[src/rtl/count_display.sv]
// count_display
// Shows the 8-bit count from the upstream counter as a decimal value (0-255)
// on a 4-digit, common-anode, multiplexed 7-segment display.
// A free-running double-dabble converter turns count into BCD once every
// 10 clocks. A prescaler steps the digit scan, and the scan outputs are
// registered.
//
// Ports:
//   clk   : system clock, rising edge
//   rst   : synchronous active-high reset
//   count : unsigned binary value to display
//   seg   : segment drive, active-low, {g,f,e,d,c,b,a}
//   an    : digit anodes, active-low, an[0] = ones digit
//   dp    : decimal point, active-low, always off (1)
module count_display #(
    parameter int SCAN_DIV = 50000
) (
    input  logic       clk,
    input  logic       rst,
    input  logic [7:0] count,
    output logic [6:0] seg,
    output logic [3:0] an,
    output logic       dp
);

    localparam int            PW        = $clog2(SCAN_DIV);
    localparam logic [PW-1:0] PRESC_MAX = PW'(SCAN_DIV - 1);

    typedef enum logic [1:0] {
        IDLE  = 2'd0,
        SHIFT = 2'd1,
        DONE  = 2'd2
    } state_t;

    state_t        state_r;
    state_t        state_s;
    logic [7:0]    bin_r;
    logic [11:0]   bcd_r;
    logic [11:0]   bcd_adj_s;
    logic [19:0]   shifted_s;
    logic [2:0]    shcnt_r;
    logic [3:0]    hun_r;
    logic [3:0]    ten_r;
    logic [3:0]    one_r;
    logic [PW-1:0] presc_r;
    logic [1:0]    idx_r;
    logic [3:0]    digit_s;
    logic          blank_s;
    logic [6:0]    seg_s;
    logic [3:0]    an_s;

    // Double-dabble correction: a nibble of 5 or more would overflow
    // past 9 once it is doubled, so it is pre-biased by 3.
    function automatic logic [3:0] dd_adj(input logic [3:0] nib);
        logic [3:0] res;
        if (nib >= 4'd5) begin
            res = nib + 4'd3;
        end else begin
            res = nib;
        end
        return res;
    endfunction

    // Active-low segment patterns for decimal digits. Any other value is blank.
    function automatic logic [6:0] seg_code(input logic [3:0] d);
        logic [6:0] res;
        case (d)
            4'd0:    res = 7'h40;
            4'd1:    res = 7'h79;
            4'd2:    res = 7'h24;
            4'd3:    res = 7'h30;
            4'd4:    res = 7'h19;
            4'd5:    res = 7'h12;
            4'd6:    res = 7'h02;
            4'd7:    res = 7'h78;
            4'd8:    res = 7'h00;
            4'd9:    res = 7'h10;
            default: res = 7'h7F;
        endcase
        return res;
    endfunction

    // Converter state register
    always_ff @(posedge clk) begin
        if (rst) begin
            state_r <= IDLE;
        end else begin
            state_r <= state_s;
        end
    end

    // Converter next-state: IDLE for 1 cycle, SHIFT for 8 cycles, DONE for 1 cycle
    always_comb begin
        state_s = state_r;
        case (state_r)
            IDLE:  state_s = SHIFT;
            SHIFT: begin
                if (shcnt_r == 3'd7) begin
                    state_s = DONE;
                end else begin
                    state_s = SHIFT;
                end
            end
            DONE:    state_s = IDLE;
            default: state_s = IDLE;
        endcase
    end

    // One double-dabble iteration: bias the nibbles, then shift {bcd, bin} left by 1
    always_comb begin
        bcd_adj_s = {dd_adj(bcd_r[11:8]), dd_adj(bcd_r[7:4]), dd_adj(bcd_r[3:0])};
        shifted_s = {bcd_adj_s, bin_r} << 1;
    end

    // Converter datapath. A reset also clears the display registers, so a
    // conversion that is cut short never gets shown.
    always_ff @(posedge clk) begin
        if (rst) begin
            bin_r   <= 8'd0;
            bcd_r   <= 12'd0;
            shcnt_r <= 3'd0;
            hun_r   <= 4'd0;
            ten_r   <= 4'd0;
            one_r   <= 4'd0;
        end else begin
            case (state_r)
                IDLE: begin
                    bin_r   <= count;
                    bcd_r   <= 12'd0;
                    shcnt_r <= 3'd0;
                end
                SHIFT: begin
                    {bcd_r, bin_r} <= shifted_s;
                    shcnt_r        <= shcnt_r + 3'd1;
                end
                DONE: begin
                    hun_r <= bcd_r[11:8];
                    ten_r <= bcd_r[7:4];
                    one_r <= bcd_r[3:0];
                end
                default: begin
                    bin_r <= bin_r;
                end
            endcase
        end
    end

    // Scan prescaler and digit index. The index advances when the prescaler wraps.
    always_ff @(posedge clk) begin
        if (rst) begin
            presc_r <= '0;
            idx_r   <= 2'd0;
        end else if (presc_r == PRESC_MAX) begin
            presc_r <= '0;
            idx_r   <= idx_r + 2'd1;
        end else begin
            presc_r <= presc_r + PW'(1);
        end
    end

    // Digit selection with leading-zero blanking. The ones digit is always shown.
    always_comb begin
        digit_s = 4'd0;
        blank_s = 1'b1;
        case (idx_r)
            2'd0: begin
                digit_s = one_r;
                blank_s = 1'b0;
            end
            2'd1: begin
                digit_s = ten_r;
                blank_s = (hun_r == 4'd0) && (ten_r == 4'd0);
            end
            2'd2: begin
                digit_s = hun_r;
                blank_s = (hun_r == 4'd0);
            end
            default: begin
                digit_s = 4'd0;
                blank_s = 1'b1;
            end
        endcase
        if (blank_s) begin
            seg_s = 7'h7F;
        end else begin
            seg_s = seg_code(digit_s);
        end
        an_s = ~(4'b0001 << idx_r);
    end

    // Output register. Anode and segment values load on the same edge.
    always_ff @(posedge clk) begin
        if (rst) begin
            an  <= 4'b1111;
            seg <= 7'h7F;
            dp  <= 1'b1;
        end else begin
            an  <= an_s;
            seg <= seg_s;
            dp  <= 1'b1;
        end
    end

endmodule
[config.mk]
export PLATFORM = ihp-sg13g2
export DESIGN_NAME = count_display
export DESIGN_NICKNAME = d
export VERILOG_FILES = /design/src/rtl/count_display.sv
export SDC_FILE = /design/constraint.sdc
export NUM_CORES = 1
export LEC_CHECK = 0
export ABC_AREA = 1
export BUFFER_PORTS_ARGS = -buffer_cell sg13g2_buf_2
export CAP_MARGIN = 10
export CORE_MARGIN = 22
export CORE_UTILIZATION = 40
export CTS_CLUSTER_SIZE = 7
export DETAILED_ROUTE_END_ITERATION = 12
export PLACE_DENSITY = 0.61
export SYNTH_ARGS = -nofsm -noshare
export SYNTH_HDL_FRONTEND = slang
export SYNTH_SLANG_ARGS = --single-unit
[constraint.sdc]
create_clock -name clk -period 1.3 [get_ports clk]
set_input_delay 0.195 -clock clk [delete_from_list [all_inputs] [get_ports clk]]
set_output_delay 0.195 -clock clk [all_outputs]
set_load 0.05 [all_outputs]
==> reports/qor.yml, run 1 <==
highest_layer: "Metal4"
die_w_microns: 162.8
min_delay_path_depth: 2
seqPwrFrac_pct: 62.3
fin_crit_ns: 1.257
drive_gt1_share_pct: 11.24
metal3_wirelength_microns: 3836
rrSetupSlack_ns: 0.04
comb_power_share_pct: 3.1
switching_power_mw: 0.6966
clock_skew_ns: 0.002865
first_global_vias: 2515
taps: 0
fin_ws_ns: 0.04333
ir_worst_vdd_mv: 9.810
drv_fanout: 1
netlist_instances: 362
nets: 496
status: "complete, but fails checks"
clockRootBuffer: "buf_4"
final_core_util_pct: 50.02
start_util_pct: 40.63
min_period_over_period_pct: 96.67
cts_tree: "built"
p_clk_share_pct: 34.5
power_density_nw_per_um2: 642.1
cts-hold-fix-buffers: 0
avgRoutedWirePerCell_microns: 17.49
crit_path_start_kind: "flip-flop"
cp_max_fo: 4
nFillCells: 817
rsz0062_at_grt: "yes"
relSlewSlack_pct: 92.14
final_max_slew_viol_count: 0
yosys_warnings: 1
wl_microns: 8708
synthesis.area_sq_um: 5645
mostFrequentLayoutCell: "tiehi"
coreArea_sq_um: 13890
crit_type: "flip-flop to flip-flop"
ys_types: 24
synth_area_leader_cell: "dfrbpq_1"
area_growth_syn_to_layout_pct: 23.11
metal4_length_microns: 153
ys_seq_area_share_pct: 57.29
cellInternalPower_mw: 3.765
place.gp.congestion: 0.4902
reg2reg_from: "presc_r[2]$_SDFF_PP0_"
ys_ff_latch: 66
drtIter0Drc: 96
overflow: 0
required_ns: 1.51
cts_made_buffers: 17
grtUsageTotal_pct: 4.702
netlist_top_cells_area: "dfrbpq_1, nand2_1, a21oi_1, nor2_1, inv_1"
drtPass1Iterations: 4
antennaDiodeCount: 0
synth_top_area_share_pct: 57.29
final_cells: 498
ios: 22
mostFrequentLayoutCells: "tiehi, inv_1, dfrbpq_1"
seq_area_sq_um: 3237
clkTransAtPathRegs_ns: 0.03
viasPerCell: 5.211
clkLatencyLatePin_ns: 0.33
placementRows: 31
pre_cts_ws_ns: 0.05541
htreeDepth: 4
hold_ws_ns: 0.03429
hpwl_microns: 6403
power.share.switching_pct: 15.61
power.total_mw: 4.462
die_area_sq_um: 26500
finalHoldViolations: 0
drv_cap: 0
rr_endpoint: "presc_r[15]$_SDFF_PP0_"
setup_viol: 0
routedLengthmetal2_microns: 4718
fin_setup_tns_ns: 0
p_leak_nw: 460.2
multi_input_area_sq_um: 2076
syn_avg_cell_area_sq_um: 15.59
postLayoutCellArea_sq_um: 6949
worst_pin_slew_ns: 0.1971
critPathArrivalTime_ns: 1.47
placed_area_sq_um: 6394
cts.sinks: 66
dieHeight_microns: 162.8
critPathLaunch: "presc_r[2]$_SDFF_PP0_"
cts.path.max_buffers: 2
vias: 2595
endpoint: "presc_r[15]$_SDFF_PP0_"
io_buffers: 20
drc: 0
worstRegToRegCells: 10
antenna_found_initial: 0
hold_class: "primary input to flip-flop"
grt_pass1_wl_microns: 14240
drtAntennaViolNets: 0
violations: "max-fanout violations"
end_kind: "flip-flop"
dp_cells: 460
grt_start_max_net_pins: 17
max_freq_mhz: 795.8
## per-layer routing
metal   global-route usage [%]  vias up
Metal5                       0        -
Metal1                       -     1442
Metal2                   11.75     1112
Metal4                       0        0
Metal3                   7.552       41
## final cells by class
type | count | area share (%)
Multi-Input combinational cell | 233 | 29.87
Inverter | 50 | 3.916
Sequential cell | 66 | 46.58
Timing Repair Buffer | 51 | 5.901
Tie cell | 67 | 6.997
Clock buffer | 17 | 5.640
Clock inverter | 14 | 1.097
## flip-flops by register name, indices dropped and copies added, names as in the netlist
signal	flops
bin_r	8
bcd_r	12
one_r	4
seg	7
idx_r	2
hun_r	4
presc_r	16
an	4
ten_r	4
shcnt_r	3
state_r	2
## kinds of logic after synthesis
group | synth area share (%)
AND/OR/NAND/NOR | 21.22
AO/OA/AOI/OAI | 14.75
flip-flops | 57.29
buffers and inverters | 6.365
XOR/XNOR | 0.2572
other | 0.1286
## synth_stat cells
cell / count
a21o_1: 4
a21oi_1: 42
a221oi_1: 1
a22oi_1: 13
and2_1: 1
buf_1: 12
dfrbpq_1: 66
inv_1: 50
nand2_1: 54
nand2_2: 2
nand2b_1: 5
nand2b_2: 1
nand3_1: 14
nand3b_1: 1
nand4_1: 2
nor2_1: 40
nor2b_1: 2
nor2b_2: 1
nor3_1: 16
nor3_2: 4
nor4_1: 2
o21ai_1: 27
tiehi: 1
xnor2_1: 1
## power by group through the flow
| stage | combinational (mW) | clock (mW) | sequential [mW] |
|---|---|---|---|
| 4_1_cts | 0.138 | 1.58 | 2.78 |
| 5_1_grt | 0.160 | 1.67 | 2.78 |
| 3_5_place_dp | 0.138 | 0 | 2.81 |
| 3_3_place_gp | 0.136 | 0 | 2.81 |
| 2_1_floorplan | 0.0760 | 0 | 2.82 |
| 6_report | 0.140 | 1.54 | 2.78 |
## how the worst min path moves through the flow
stage                          start                       to  slack, ns
2_1_floorplan                    rst   bcd_r[11]$_SDFFE_PP0P_       0.25
3_3_place_gp   presc_r[0]$_SDFF_PP0_    presc_r[0]$_SDFF_PP0_       0.27
3_5_place_dp   presc_r[0]$_SDFF_PP0_    presc_r[0]$_SDFF_PP0_       0.28
4_1_cts                     count[6]    bin_r[6]$_SDFFE_PP0P_       0.03
5_1_grt                     count[6]    bin_r[6]$_SDFFE_PP0P_       0.02
6_report                         rst  shcnt_r[2]$_SDFFE_PP0P_       0.03
## timing repair
action,4_1_cts,5_1_grt
resized for setup,0,9
endpoints found under the setup margin,0,9
setup buffers,0,7
## critical path, cell delays in order (launching register included)
cell      delay, ns
dfrbpq_1       0.18
inv_1          0.06
nor3_2         0.11
nand4_1        0.10
buf_2          0.11
nor3_2         0.08
nand3_1        0.12
nor3_2         0.18
nand2_2        0.08
nand2b_2       0.04
nor2b_2        0.09
(Power assumes the default switching activity.)
==> run 2: changes to the inputs <==
--- a/config.mk
+++ b/config.mk
@@ -8,6 +8,7 @@
 export ABC_AREA = 1
 export BUFFER_PORTS_ARGS = -buffer_cell sg13g2_buf_2
 export CAP_MARGIN = 10
+export CORE_ASPECT_RATIO = 1.4
 export CORE_MARGIN = 22
 export CORE_UTILIZATION = 40
 export CTS_CLUSTER_SIZE = 7
==> reports/qor.yml, run 2 (synthesis gave the netlist of run 1 again) <==
drv_cap: 0
crit_path_start_kind: "flip-flop"
wl_microns: 8646
ir_worst_vdd_mv: 8.506
clkTransAtPathRegs_ns: 0.03
critPathArrivalTime_ns: 1.43
io_buffers: 20
top_regs: "presc_r x16, bcd_r x12, bin_r x8"
drive_gt1_share_pct: 11.80
viasPerCell: 5.144
avgRoutedWirePerCell_microns: 17.29
cellInternalPower_mw: 4.681
clockRootBuffer: "buf_8"
postLayoutCellArea_sq_um: 7345
final_max_slew_viol_count: 0
p_clk_share_pct: 47.0
place.gp.congestion: 0.4932
grt_start_max_net_pins: 17
nets: 498
switching_power_mw: 0.8444
placed_area_sq_um: 6423
regMostFlops: "presc_r"
cp_max_fo: 3
hold_class: "primary input to flip-flop"
crit_type: "flip-flop to flip-flop"
ios: 22
max_freq_mhz: 790.4
antenna_found_initial: 0
nFillCells: 838
dieHeight_microns: 184.6
end_kind: "flip-flop"
worst_pin_slew_ns: 0.2260
antennaDiodeCount: 0
cts-hold-fix-buffers: 0
relSlewSlack_pct: 90.99
p_leak_nw: 444.8
cts_tree: "built"
placementRows: 37
area_growth_syn_to_layout_pct: 30.12
power.share.switching_pct: 15.28
required_ns: 1.47
mostFrequentLayoutCells: "tiehi, inv_1, dfrbpq_1"
seqPwrFrac_pct: 50.4
vias: 2572
dp_cells: 461
cts.path.max_buffers: 2
min_period_over_period_pct: 97.32
die_area_sq_um: 26650
cts.sinks: 66
drtIter0Drc: 133
die_w_microns: 144.4
hpwl_microns: 6579
cts_made_buffers: 17
violations: "max-fanout violations"
taps: 0
setup_viol: 0
overflow: 0
clock_skew_ns: 0.003801
fin_crit_ns: 1.265
drv_fanout: 1
mostFrequentLayoutCell: "tiehi"
drc: 0
clkLatencyLatePin_ns: 0.29
grtUsageTotal_pct: 4.770
coreArea_sq_um: 13960
power_density_nw_per_um2: 752.3
grt_pass1_wl_microns: 14380
drtPass1Iterations: 4
start_util_pct: 40.42
comb_power_share_pct: 2.6
first_global_vias: 2520
status: "complete, but fails checks"
final_cells: 500
largest_reg_flops: 16
finalHoldViolations: 0
rsz0062_at_grt: "yes"
htreeDepth: 4
rrSetupSlack_ns: 0.03
drtAntennaViolNets: 0
-- run 2: cell count changes in the layout (fill, tap and decap cells not counted), sizes merged --
cell | previous run | this run
buf | 68 | 70
-- run 2: power groups by stage --
stage / Sequential [mW] / Combinational (mW) / Clock [mW]
floorplan: 2.82 / 0.0760 / 0
global route: 2.78 / 0.163 / 2.74
finish: 2.78 / 0.143 / 2.60
global placement: 2.80 / 0.137 / 0
detailed placement: 2.80 / 0.139 / 0
CTS: 2.78 / 0.139 / 2.65
-- run 2: metal layers --
layer / GRT usage, % / share of wire, % / wire (microns)
Metal3: 6.809 / 38 / 3314
Metal5: 0 / 0 / 0
Metal2: 13.09 / 58 / 5023
Metal4: 0.07096 / 3.6 / 308
-- run 2: final timing paths --
check,from,end,depth (start not counted)
worst max-delay path,presc_r[1]$_SDFF_PP0_,presc_r[12]$_SDFF_PP0_,9
worst min-delay path,rst,bcd_r[1]$_SDFFE_PP0P_,2
worst max register to register,presc_r[1]$_SDFF_PP0_,presc_r[12]$_SDFF_PP0_,9
worst min register to register,presc_r[0]$_SDFF_PP0_,presc_r[0]$_SDFF_PP0_,1
-- run 2: worst max-delay path, cell delays in order (launching register included) --
cell      delay, ns
dfrbpq_2       0.19
nand2_2        0.07
nor3_2         0.09
nand4_1        0.17
buf_1          0.12
nor3_2         0.09
nand3_1        0.13
nor3_2         0.15
buf_1          0.10
nor3_1         0.04
-- run 2: area by class of cell --
type	instances	area [sq um]	share of cell area (%)
Clock inverter	14	76.20	1.038
Timing Repair Buffer	53	444.5	6.052
Tie cell	67	486.3	6.621
Multi-Input combinational cell	233	2079	28.31
Inverter	50	272.2	3.706
Sequential cell	66	3237	44.07
Clock buffer	17	749.3	10.20
-- run 2: repair_timing --
item / CTS / global route
setup endpoints to repair: 0 / 10
setup buffers: 0 / 8
endpoints found under the hold margin: 0 / 0
gates resized for setup: 0 / 9
-- run 2: per-stage QoR --
stage | hold WS, ns | setup TNS (ns) | setup WS [ns] | power, mW | util [%]
6_report | 0.07371 | 0 | 0.03489 | 5.526 | 52.60
3_3_place_gp | 0.2693 | 0 | 0.09101 | 2.941 | 46.00
4_1_cts | 0.06189 | 0 | 0.003184 | 5.574 | 51.91
2_1_floorplan | 0.2477 | 0 | 0.01344 | 2.899 | -
5_1_grt | 0.07755 | -0.1543 | -0.05420 | 5.683 | 52.60
3_5_place_dp | 0.2774 | 0 | 0.01797 | 2.944 | 46.00
